File: src/rtl/bus_decoder.sv
// Registered bus decoder and transaction sequencer.
// Maps the host address onto N peripherals with an ack handshake, a timeout watchdog and an error response.
module bus_decoder #(
  parameter int NUM_DEVICES    = 4,
  parameter int DEV_ADDR_WIDTH = 14,
  parameter int BUS_ADDR_WIDTH = 2,
  parameter int DATA_WIDTH     = 16,
  parameter int TIMEOUT        = 16
) (
  input  logic                                   clk,
  input  logic                                   reset,
  input  logic [DEV_ADDR_WIDTH+BUS_ADDR_WIDTH-1:0] addr,
  input  logic                                   wr_en,
  input  logic                                   rd_en,
  input  logic [DATA_WIDTH-1:0]                  wr_data,
  output logic [DATA_WIDTH-1:0]                  rd_data,
  output logic                                   busy,
  output logic                                   done,
  output logic                                   err,
  output logic [NUM_DEVICES-1:0]                 cs,
  output logic [DEV_ADDR_WIDTH-1:0]              dev_addr,
  output logic [DATA_WIDTH-1:0]                  dev_wr_data,
  output logic                                   dev_we,
  output logic                                   dev_re,
  input  logic [NUM_DEVICES*DATA_WIDTH-1:0]      dev_rd_data,
  input  logic [NUM_DEVICES-1:0]                 dev_ack
);

  localparam int AW        = DEV_ADDR_WIDTH + BUS_ADDR_WIDTH;
  localparam int CNT_WIDTH = $clog2(TIMEOUT);
  localparam logic [CNT_WIDTH-1:0] CNT_LAST = CNT_WIDTH'(TIMEOUT - 1);

  typedef enum logic [1:0] {IDLE, ACCESS, RESP} state_t;

  state_t                     state_reg, state_next;
  logic [NUM_DEVICES-1:0]     cs_reg, cs_next;
  logic [DEV_ADDR_WIDTH-1:0]  dev_addr_reg, dev_addr_next;
  logic [DATA_WIDTH-1:0]      dev_wr_data_reg, dev_wr_data_next;
  logic                       dev_we_reg, dev_we_next;
  logic                       dev_re_reg, dev_re_next;
  logic [CNT_WIDTH-1:0]       cnt_reg, cnt_next;
  logic                       done_reg, done_next;
  logic                       err_reg, err_next;
  logic [DATA_WIDTH-1:0]      rd_data_reg, rd_data_next;

  logic [BUS_ADDR_WIDTH-1:0]  req_idx;
  logic                       req_mapped;
  logic [NUM_DEVICES-1:0]     req_onehot;
  logic                       ack_hit;
  logic [DATA_WIDTH-1:0]      rd_slice [NUM_DEVICES];
  logic [DATA_WIDTH-1:0]      sel_rd_data;

  assign req_idx    = addr[AW-1:DEV_ADDR_WIDTH];
  assign req_mapped = (int'(req_idx) < NUM_DEVICES);
  // cs_reg is one-hot in ACCESS, so masking with it both filters foreign acks and muxes read data.
  assign ack_hit    = |(dev_ack & cs_reg);

  generate
    for (genvar gi = 0; gi < NUM_DEVICES; gi++) begin : g_dev
      assign req_onehot[gi] = (int'(req_idx) == gi);
      assign rd_slice[gi]   = cs_reg[gi] ? dev_rd_data[gi*DATA_WIDTH +: DATA_WIDTH] : '0;
    end
  endgenerate

  always_comb begin
    sel_rd_data = '0;
    for (int i = 0; i < NUM_DEVICES; i++) begin
      sel_rd_data = sel_rd_data | rd_slice[i];
    end
  end

  always_comb begin
    state_next       = state_reg;
    cs_next          = cs_reg;
    dev_addr_next    = dev_addr_reg;
    dev_wr_data_next = dev_wr_data_reg;
    dev_we_next      = dev_we_reg;
    dev_re_next      = dev_re_reg;
    cnt_next         = cnt_reg;
    done_next        = 1'b0;
    err_next         = 1'b0;
    rd_data_next     = rd_data_reg;
    case (state_reg)
      IDLE: begin
        if (wr_en || rd_en) begin
          if (req_mapped) begin
            state_next       = ACCESS;
            cs_next          = req_onehot;
            dev_addr_next    = addr[DEV_ADDR_WIDTH-1:0];
            dev_wr_data_next = wr_data;
            dev_we_next      = wr_en;
            dev_re_next      = ~wr_en;
            cnt_next         = '0;
          end else begin
            state_next = RESP;
            done_next  = 1'b1;
            err_next   = 1'b1;
            if (!wr_en) rd_data_next = '1;
          end
        end
      end
      ACCESS: begin
        if (ack_hit || cnt_reg == CNT_LAST) begin
          state_next       = RESP;
          done_next        = 1'b1;
          err_next         = ~ack_hit;
          if (dev_re_reg) rd_data_next = ack_hit ? sel_rd_data : '1;
          cs_next          = '0;
          dev_addr_next    = '0;
          dev_wr_data_next = '0;
          dev_we_next      = 1'b0;
          dev_re_next      = 1'b0;
          cnt_next         = '0;
        end else begin
          cnt_next = cnt_reg + 1'b1;
        end
      end
      RESP:    state_next = IDLE;
      default: state_next = IDLE;
    endcase
  end

  always_ff @(posedge clk) begin
    if (reset) begin
      state_reg       <= IDLE;
      cs_reg          <= '0;
      dev_addr_reg    <= '0;
      dev_wr_data_reg <= '0;
      dev_we_reg      <= 1'b0;
      dev_re_reg      <= 1'b0;
      cnt_reg         <= '0;
      done_reg        <= 1'b0;
      err_reg         <= 1'b0;
      rd_data_reg     <= '0;
    end else begin
      state_reg       <= state_next;
      cs_reg          <= cs_next;
      dev_addr_reg    <= dev_addr_next;
      dev_wr_data_reg <= dev_wr_data_next;
      dev_we_reg      <= dev_we_next;
      dev_re_reg      <= dev_re_next;
      cnt_reg         <= cnt_next;
      done_reg        <= done_next;
      err_reg         <= err_next;
      rd_data_reg     <= rd_data_next;
    end
  end

  assign busy        = (state_reg != IDLE);
  assign done        = done_reg;
  assign err         = err_reg;
  assign cs          = cs_reg;
  assign dev_addr    = dev_addr_reg;
  assign dev_wr_data = dev_wr_data_reg;
  assign dev_we      = dev_we_reg;
  assign dev_re      = dev_re_reg;
  assign rd_data     = rd_data_reg;

endmodule

File: config.mk
export PLATFORM = asap7
export DESIGN_NAME = bus_decoder
export DESIGN_NICKNAME = d
export VERILOG_FILES = /design/src/rtl/bus_decoder.sv
export SDC_FILE = /design/constraint.sdc
export NUM_CORES = 1
export LEC_CHECK = 0
export BUFFER_PORTS_ARGS = -buffer_cell BUFx3_ASAP7_75t_R
export CAP_MARGIN = 20
export CORE_MARGIN = 1
export CORE_UTILIZATION = 45
export CORNER = WC
export DETAILED_ROUTE_END_ITERATION = 6
export PLACE_DENSITY = 0.79
export SYNTH_ARGS = -nofsm -noshare
export SYNTH_HDL_FRONTEND = slang
export SYNTH_SLANG_ARGS = --single-unit
File: constraint.sdc
# times in ps, capacitances in fF
create_clock -name clk -period 980 [get_ports clk]
set_input_delay 196 -clock clk [delete_from_list [all_inputs] [get_ports clk]]
set_output_delay 196 -clock clk [all_outputs]
set_load 2 [all_outputs]
==> results.md, run 1 <==
* Status: complete, no violations
* Clk Tree Root Cell: BUFx2
* Power per cell area at 2580 nW/um^2
* Largest cells by area after synthesis: DFFHQNx1, AOI221x1, AO32x1
* Hold-fix buffers, CTS at 0
* P_leak at 711 nW
* Layout cell share with drive strength beyond 1 at 0.464
* Critical-path top delay cell: BUFx2
* Largest net degree at the start of global routing at 42
* CTS tree: built
* Antenna cells at 0
* Ys Warns at 1
* Die area at 138 um^2
* Clock Skew at 10.4 ps
* Drc violations at 0
* Post-placement cell count at 481
* Placed cell area at 53.8 um^2
* Cell Count, Final, Fillers Out at 497
* Post-synthesis compound-gate area fraction at 0.350
* Setup TNS at 0 ps
* Worst-path fanout max at 15
* Clk pin slew, worst setup/hold paths at 44 ps
* Arrival @ worst endpoint at 361 ps
* Wirelength per Cell at 2.00 um
* H-tree levels at 3
* Cell taking the most area after synthesis: DFFHQNx1
* P&R area growth vs syn at 29.7%
* Number of global-route vias before repair at 3340
* Crit-path cells: INVx1 > BUFx2 > BUFx3
* Mapped Nets at 412
* Post-cts gate resize count at 0
* Fmax at 1790 MHz
* Mean post-synth cell area at 0.139 um^2
* Hold Fails Final Rpt at 0
* DIE WIDTH at 11.7 um
* Die H at 11.7 um
* Adder-cell share of the synthesized area at 0
* Area share of the largest cell type after synthesis at 0.410
* Xor-xnor portion of the synthesized cell area at 0
* Clock latency on the worst-skew pair at 94 ps
* Final wirelength at 994 um
* Gr ovfl total at 0
* # setup viols final at 0
* Final Total Pwr at 0.000143 W
* Critical path's largest stage delay at 89 ps
* First-pass detailed-route iteration total at 4
* Largest family of logic cells by synthesized area: compound AO/OA/AOI/OAI gates
* TritonCTS Sinks at 60
* # port buffers at 158
* Synth unique cells at 23
* Slew HR at 0.234
* Final instance area at 55.4 um^2
* Worst EP required at 784 ps
* FF+latch count, synth at 60
* Post-route ant nets at 0
* Vias after detailed routing at 3381
* Max-slew violations at 0
* Slew @ Worst Pin at 245 ps
* Final period utilization at 0.569
* Initial DRC count at 58
* Synthesized instance count at 308
* Gp weighted congestion at 0.546
* Crit start category: register
* Vias per inst at 6.80
* Commonest cells in the netlist: INVx1, DFFHQNx1, AO32x1
* Core box area at 91.3 um^2
* Share of the yosys chip area belonging to registers at 0.410
* MaxCap Viol Count at 0
* Ys flop type: DFFHQNx1
* Simple-gate share of the synthesized area at 0.0591
* Share of synthesized registers carrying an async set or reset at 0
* Nets at 526
* Worst Setup Path Type: register to output port
* DP Wirelength at 753 um
* Clock Path Buffers at 2
* Number of core rows at 35
* Num CTS Buffers at 9
* First-pass GRT wire length at 1570 um
* Final Core Density at 0.606
* Most frequent cell after synthesis: INVx1
* Max IR drop VDD at 0.000676 V
* Fill cells at 461
* CP Capture Type: output port
* RSZ-0062 raised after global routing: no
* Post-CTS Setup Bufs at 0
* Gr usage total at 0.0886
* Starting density of the core at 0.467
* HP Class: register to register
* Post-Syn Area at 42.7 um^2
* I/O pins at 159
* Tmin final at 557 ps
[power by group]
part	switching, W	internal (W)	total (W)
combinational	0.0000184	0.0000185	0.0000374
clock	0.0000203	0.0000188	0.0000392
sequential	0.00000210	0.0000643	0.0000665
[routing by layer]
metal,vias to the layer above,share of wire,global-route usage,routed length [um]
M1,1316,-,-,-
M2,1739,0.37,0.195,363
M3,268,0.40,0.151,395
M4,58,0.18,0.0573,179
M5,0,0.055,0.0366,55
M6,0,0,0,0
M7,-,0,0,0
[layout make-up]
| type | count | area [um^2] | area share |
|---|---|---|---|
| Sequential cell | 60 | 17.5 | 0.316 |
| Timing Repair Buffer | 161 | 14.0 | 0.254 |
| Multi-Input combinational cell | 127 | 17.5 | 0.316 |
| Clock buffer | 14 | 1.41 | 0.0255 |
| Inverter | 63 | 2.76 | 0.0498 |
| Clock inverter | 2 | 0.146 | 0.00263 |
| Tap cell | 70 | 2.04 | 0.0369 |
[cells by family after synthesis]
kind of cell | Yosys count
AOI/OAI and AO/OA | 101
and+or+nand+nor | 26
DFF | 60
buffers and inverters | 121
[cells in the final DEF (no fill, tap or decap), drive strengths merged]
cell    instances
AOI22           2
OR4             2
AND4            6
BUF           175
AO31            2
OR3             4
AND3            5
DFFHQN         60
INV            65
OA21            7
AO32           36
AOI221         32
AND2            3
AO22           16
OAI21           3
NAND2           1
AO21            2
NOR2            5
AOI21           1
[critical path, delay by kind of cell (launching register included)]
family / cells / cell delay, ps
flops: 1 / 81
buf+inv: 3 / 188
[path summary, 6_finish.rpt]
check                endpoint        start  cells after the start  slack, ps
setup / recovery        cs[2]        cs[2]                      3        423
hold / removal    rd_data[15]  rd_data[15]                      1         88
setup reg to reg  rd_data[10]        cs[2]                      5        466
hold reg to reg   rd_data[15]  rd_data[15]                      1         88
[stage by stage]
stage	setup WS, ps	hold WS, ps
after floorplan	522	86.0
final	423	88.5
after global routing	400	93.4
after global placement	427	88.7
after CTS	419	89.5
after detailed placement	426	88.3
(Power assumes the default switching activity.)
==> inputs of run 2 (changes only) <==
--- a/config.mk
+++ b/config.mk
@@ -8,7 +8,7 @@
 export BUFFER_PORTS_ARGS = -buffer_cell BUFx3_ASAP7_75t_R
 export CAP_MARGIN = 20
 export CORE_MARGIN = 1
-export CORE_UTILIZATION = 45
+export CORE_UTILIZATION = 43
 export CORNER = WC
 export DETAILED_ROUTE_END_ITERATION = 6
 export PLACE_DENSITY = 0.79
==> constraint.sdc (replaced) <==
# times in ps, capacitances in fF
create_clock -name clk -period 480 [get_ports clk]
set_input_delay 96 -clock clk [delete_from_list [all_inputs] [get_ports clk]]
set_output_delay 96 -clock clk [all_outputs]
set_load 2 [all_outputs]
==> run 2 against run 1 <==
  * Count of clock-buffer cells in the layout decreased by 1
  * Die area up 3.9%
  * Global-route usage is 0.31 points lower
  * Non-clock buffer count is 7 higher
  * Register-to-register slack lost 400 ps
  * Sequential power increased by 100%
  * Critical path type unchanged
  * Highest routed layer unchanged
==> results.md, run 2 (same netlist as run 1, synthesis figures left out) <==
* Commonest non-fill, non-tap cell in the layout: BUFx3
* Wirelength per Cell at 2.00 um (about the same)
* Hold Fails Final Rpt at 0 (unchanged)
* # setup viols final at 0 (unchanged)
* Number of core rows at 36 (+2.9%)
* First-pass GRT wire length at 1540 um (-1.8%)
* GRT M2 Usage at 0.189 (-0.00560)
* Slew @ Worst Pin at 240 ps (-5.05 ps)
* Hold EP: dev_addr[1]
* Nets at 533 (+1.3%)
* Critical-path top delay cell: BUFx2
* H-tree levels at 3 (unchanged)
* Tmin final at 437 ps
* Critical path's largest stage delay at 88 ps (about the same)
* Worst flop-to-flop path endpoint: cnt_reg[1]
* Gp weighted congestion at 0.551 (+0.88%)
* Number of global-route vias before repair at 3285 (-1.6%)
* M3 GRT Util at 0.146 (-0.00590)
* Starting density of the core at 0.442 (-0.0253)
* Min-Delay Path Depth at 2 (+1)
* Setup TNS at 0 ps (unchanged)
* Worst EP required at 384 ps (-400 ps)
* Clk pin slew, worst setup/hold paths at 49 ps (+5 ps)
* Status: complete, no violations
* Antenna cells at 0 (unchanged)
* Clock latency on the worst-skew pair at 93 ps (about the same)
* Crit start category: register
* Vias per inst at 6.77 (-0.50%)
* Final wirelength at 1010 um (+1.9%)
* TritonCTS Sinks at 60 (unchanged)
* I/O pins at 159 (unchanged)
* HP Start: addr[1]
* Layout cell share with drive strength beyond 1 at 0.472 (+0.00865)
* CP Capture Type: output port
* Hold-fix buffers, CTS at 0 (unchanged)
* Post-CTS Setup Bufs at 0 (unchanged)
* Die area at 143 um^2 (+3.9%)
* P&R area growth vs syn at 30.8%
* Initial DRC count at 78 (+34%)
* Max-slew violations at 0 (unchanged)
* RSZ-0062 raised after global routing: no
* Placed cell area at 54.4 um^2 (+1.2%)
* CTS tree: built
* Arrival @ worst endpoint at 341 ps (-20 ps)
* M4 usage at 0.0607 (+0.00339)
* Power per cell area at 5110 nW/um^2 (+98%)
* R2R cell count at 4 (-1)
* Vias after detailed routing at 3425 (+1.3%)
* Die H at 12.0 um (+1.9%)
* Worst Setup Path Type: register to output port
* R2R Setup Slk at 62 ps (-404 ps)
* Worst-path fanout max at 19 (+4)
* Post-route ant nets at 0 (unchanged)
* P_leak at 718 nW (+1.1%)
* Post-cts gate resize count at 0 (unchanged)
* Drc violations at 0 (unchanged)
* HP Class: input port to register
* Most frequent cells in the layout: BUFx3, INVx1, DFFHQNx1, AO32x1, AOI221x1
* Clock Path Buffers at 2 (unchanged)
* DIE WIDTH at 12.0 um (+1.9%)
* Final period utilization at 0.911
* Gr ovfl total at 0 (unchanged)
* Gr usage total at 0.0854 (-0.00314)
* Fmax at 2290 MHz
* Max IR drop VDD at 0.00168 V (+150%)
* Clk Tree Root Cell: BUFx2
* Busiest grt layer: M2
* Num CTS Buffers at 9 (unchanged)
* # port buffers at 158 (unchanged)
* MaxCap Viol Count at 0 (unchanged)
* Core box area at 96.6 um^2 (+5.7%)
* Clock Skew at 10.0 ps (-0.318 ps)
* Final instance area at 55.8 um^2 (+0.84%)
* Crit-path cells: INVx1 > BUFx2 > BUFx3
* DP Wirelength at 774 um (+2.8%)
* R2R Path Start: cnt_reg[1]
* First-pass detailed-route iteration total at 4 (unchanged)
* Largest net degree at the start of global routing at 38 (-9.5%)
* Slew HR at 0.250 (+0.0158)
==> run 2: worst max-delay path by stage <==
stage,from,to,cells past startpoint
after floorplan,cnt_reg[0],dev_addr[10],7
after CTS,cs[0],cs[0],3
after global routing,cs[2],cs[2],3
final,cs[2],cs[2],3
after detailed placement,cnt_reg[1],cnt_reg[1],4
after global placement,cnt_reg[1],cnt_reg[1],4
==> run 2: metal layers <==
metal	vias up	routed length, um	share of wire
M1	1330	-	-
M2	1752	377	0.37
M3	278	395	0.39
M4	65	184	0.18
M5	0	55	0.054
M6	0	0	0
M7	-	0	0
==> run 2: layout make-up <==
type	instances	area [um^2]
fillers	491	40.8
flip-flops and latches	60	17.5
multi-input cells	127	17.5
repair buffers	168	14.6
inverters	63	2.76
well taps	72	2.10
clock buffers	13	1.17
clock inverters	3	0.219
==> run 2: stage by stage <==
step	hold WS, ps	instances	util	power [W]	worst slack (ps)
final	24.1	506	0.578	0.000285	42.6
after global routing	13.2	506	0.578	0.000294	24.2
after CTS	20.7	506	0.578	0.000286	40.8
after detailed placement	88.8	490	0.564	0.000218	67.4
after global placement	89.4	490	0.564	0.000217	72.7
after floorplan	86.0	308	-	0.000199	94.6
==> run 2: power breakdown <==
group	switching, W	internal (W)
sequential	0.00000370	0.000131
combinational	0.0000387	0.0000387
clock	0.0000411	0.0000310
==> run 2: worst max-delay path, delay by kind of cell (launching register included) <==
family	cells	cell delay, ps
flip-flops	1	80
buffers and inverters	3	169
==> inputs of run 3 (changes only) <==
--- a/config.mk
+++ b/config.mk
@@ -7,11 +7,13 @@
 export LEC_CHECK = 0
 export BUFFER_PORTS_ARGS = -buffer_cell BUFx3_ASAP7_75t_R
 export CAP_MARGIN = 20
+export CELL_PAD_IN_SITES_DETAIL_PLACEMENT = 0
+export CELL_PAD_IN_SITES_GLOBAL_PLACEMENT = 1
 export CORE_MARGIN = 1
-export CORE_UTILIZATION = 43
+export CORE_UTILIZATION = 33
 export CORNER = WC
 export DETAILED_ROUTE_END_ITERATION = 6
-export PLACE_DENSITY = 0.79
+export PLACE_DENSITY = 0.81
 export SYNTH_ARGS = -nofsm -noshare
 export SYNTH_HDL_FRONTEND = slang
 export SYNTH_SLANG_ARGS = --single-unit
==> run 3 against run 2 <==
  * Final area rose by 1.6%
  * Final cell count rose by 2.0%
  * Wire length rose by 6.7%
  * Clock skew fell by 4.4 ps
  * Die area rose by 25%
  * Register-to-register slack got worse by 2 ps
  * Sequential share of layout area fell by 0.49 points
  * Maximum frequency rose by 1.7%
  * Non-clock buffer count did not move
  * Critical endpoint unchanged
  * Count of clock-buffer cells in the layout rose by 2
  * Utilization fell by 13 points
  * Largest cell class unchanged
  * Sequential cell count did not move
==> results.md, run 3 (same netlist as run 1, synthesis figures left out) <==
* P_leak at 733 nW (+2.0%)
* P&R area growth vs syn at 32.9%
* Power per cell area at 5560 nW/um^2 (+8.9%)
* Final wirelength at 1080 um (+6.7%)
* M4 usage at 0.0502 (-0.0105)
* Core box area at 126 um^2 (+30%)
* Post-placement cell count at 500 (+2.0%)
* Critical path's largest stage delay at 88 ps (about the same)
* Max IR drop VDD at 0.00203 V (+21%)
* # port buffers at 158 (unchanged)
* Clock Path Buffers at 2 (unchanged)
* Crit-path cells: INVx1 > BUFx2 > BUFx3
* Post-cts gate resize count at 0 (unchanged)
* First-pass GRT wire length at 1690 um (+9.7%)
* Clock Skew at 5.68 ps (-4.36 ps)
* CTS tree: built
* Nets at 533 (unchanged)
* RSZ-0062 raised after global routing: no
* Max-slew violations at 0 (unchanged)
* M4 routed WL at 184 um (unchanged)
* Post-route ant nets at 0 (unchanged)
* Clk pin slew, worst setup/hold paths at 32 ps (-17 ps)
* Die H at 13.4 um (+12%)
* M2 wire length at 419 um (+11%)
* Number of core rows at 41 (+14%)
* Gr usage total at 0.0739 (-0.0116)
* HP Class: input port to register
* Critical-path top delay cell: BUFx2
* Initial DRC count at 67 (-14%)
* M3 GRT Util at 0.124 (-0.0218)
* Antenna cells at 0 (unchanged)
* Hold-fix buffers, CTS at 0 (unchanged)
* Number of global-route vias before repair at 3419 (+4.1%)
* M3 WL at 422 um (+6.8%)
* DIE WIDTH at 13.4 um (+12%)
* Setup TNS at 0 ps (unchanged)
* CP Capture Type: output port
* Post-CTS Setup Bufs at 0 (unchanged)
* Busiest grt layer: M2
* Final period utilization at 0.896 (-0.0148)
* Crit-path leading delay family: buffers and inverters
* First-pass detailed-route iteration total at 4 (unchanged)
* Starting density of the core at 0.340 (-0.102)
* Clk Tree Root Cell: BUFx4
* Crit start category: register
* Tmin final at 430 ps (-7.11 ps)
* # setup viols final at 0 (unchanged)
* Commonest non-fill, non-tap cell in the layout: BUFx3
* Largest net degree at the start of global routing at 35 (-7.9%)
* Vias after detailed routing at 3424 (-0.029%)
* Arrival @ worst endpoint at 334 ps (-7 ps)
* Buf/Inv on CP at 3 (unchanged)
* R2R cell count at 4 (unchanged)
* Worst Setup Path Type: register to output port
* Gp weighted congestion at 0.562 (+2.1%)
* Register area at 17.5 um^2 (unchanged)
* Wirelength per Cell at 2.09 um (+4.6%)
* Fmax at 2320 MHz (+1.7%)
* CP Depth at 3 (unchanged)
* Slew HR at 0.248 (-0.00168)
* Status: complete, no violations
* Gr ovfl total at 0 (unchanged)
* Worst-path fanout max at 19 (unchanged)
* GRT M2 Usage at 0.167 (-0.0220)
* Hold Fails Final Rpt at 0 (unchanged)
* Drc violations at 0 (unchanged)
* Multi-input combinational cell area at 17.5 um^2 (unchanged)
* Most frequent cells in the layout: BUFx3, INVx1, DFFHQNx1, AO32x1, AOI221x1
* Min-Delay Path Depth at 2 (unchanged)
* Slew @ Worst Pin at 241 ps (+0.536 ps)
* Clock latency on the worst-skew pair at 88 ps (-5 ps)
* Worst EP required at 384 ps (about the same)
* DP Wirelength at 809 um (+4.5%)
* Die area at 179 um^2 (+25%)
* Num CTS Buffers at 9 (unchanged)
* Fill cells at 614 (+25%)
* Vias per inst at 6.64 (-2.0%)
* MaxCap Viol Count at 0 (unchanged)
* I/O pins at 159 (unchanged)
* TritonCTS Sinks at 60 (unchanged)
* Cell Count, Final, Fillers Out at 516 (+2.0%)
* H-tree levels at 3 (unchanged)
* Layout cell share with drive strength beyond 1 at 0.472 (unchanged)
## run 3: worst register-to-register path, stage by stage, from the launching register on
cell and delay [ps]:
DFFHQNx1 107, OR4x2 49, AND3x2 61, AO31x2 98, AND4x2 89
## run 3: worst paths after layout
| kind | from | end | slack [ps] |
|---|---|---|---|
| max | cs[2] | cs[2] | 50 |
| min | wr_data[7] | dev_wr_data[7] | 33 |
| max reg2reg | cnt_reg[1] | cnt_reg[1] | 60 |
| min reg2reg | rd_data[3] | rd_data[3] | 89 |
## run 3: area by class of cell
class,instances,share of cell area
repair buffers,168,0.257
multi-input cells,127,0.308
flip-flops and latches,60,0.308
inverters,63,0.0486
clock buffers,15,0.0347
well taps,82,0.0422
clock inverters,1,0.00129
## run 3: per-layer routing
layer	vias to the layer above	share of wire
M5	0	0.050
M7	-	0
M3	299	0.39
M4	61	0.17
M1	1330	-
M6	0	0
M2	1734	0.39
## run 3: power by group
group | internal, W | leakage [nW] | switching, W
Sequential | 0.000132 | 159 | 0.00000377
Clock | 0.0000600 | 36.7 | 0.0000417
Combinational | 0.0000387 | 537 | 0.0000387
## run 3: per-stage QoR
stage / hold slack, ps / area [um^2] / worst slack [ps] / total power, W / util
2_1_floorplan: 86.0 / 42.7 / 94.6 / 0.000199 / -
3_3_place_gp: 88.7 / 54.7 / 66.9 / 0.000218 / 0.436
3_5_place_dp: 88.3 / 54.7 / 61.7 / 0.000218 / 0.436
4_1_cts: 31.2 / 56.7 / 43.6 / 0.000318 / 0.452
5_1_grt: 27.1 / 56.7 / 34.8 / 0.000325 / 0.452
6_report: 33.5 / 56.7 / 49.7 / 0.000315 / 0.452
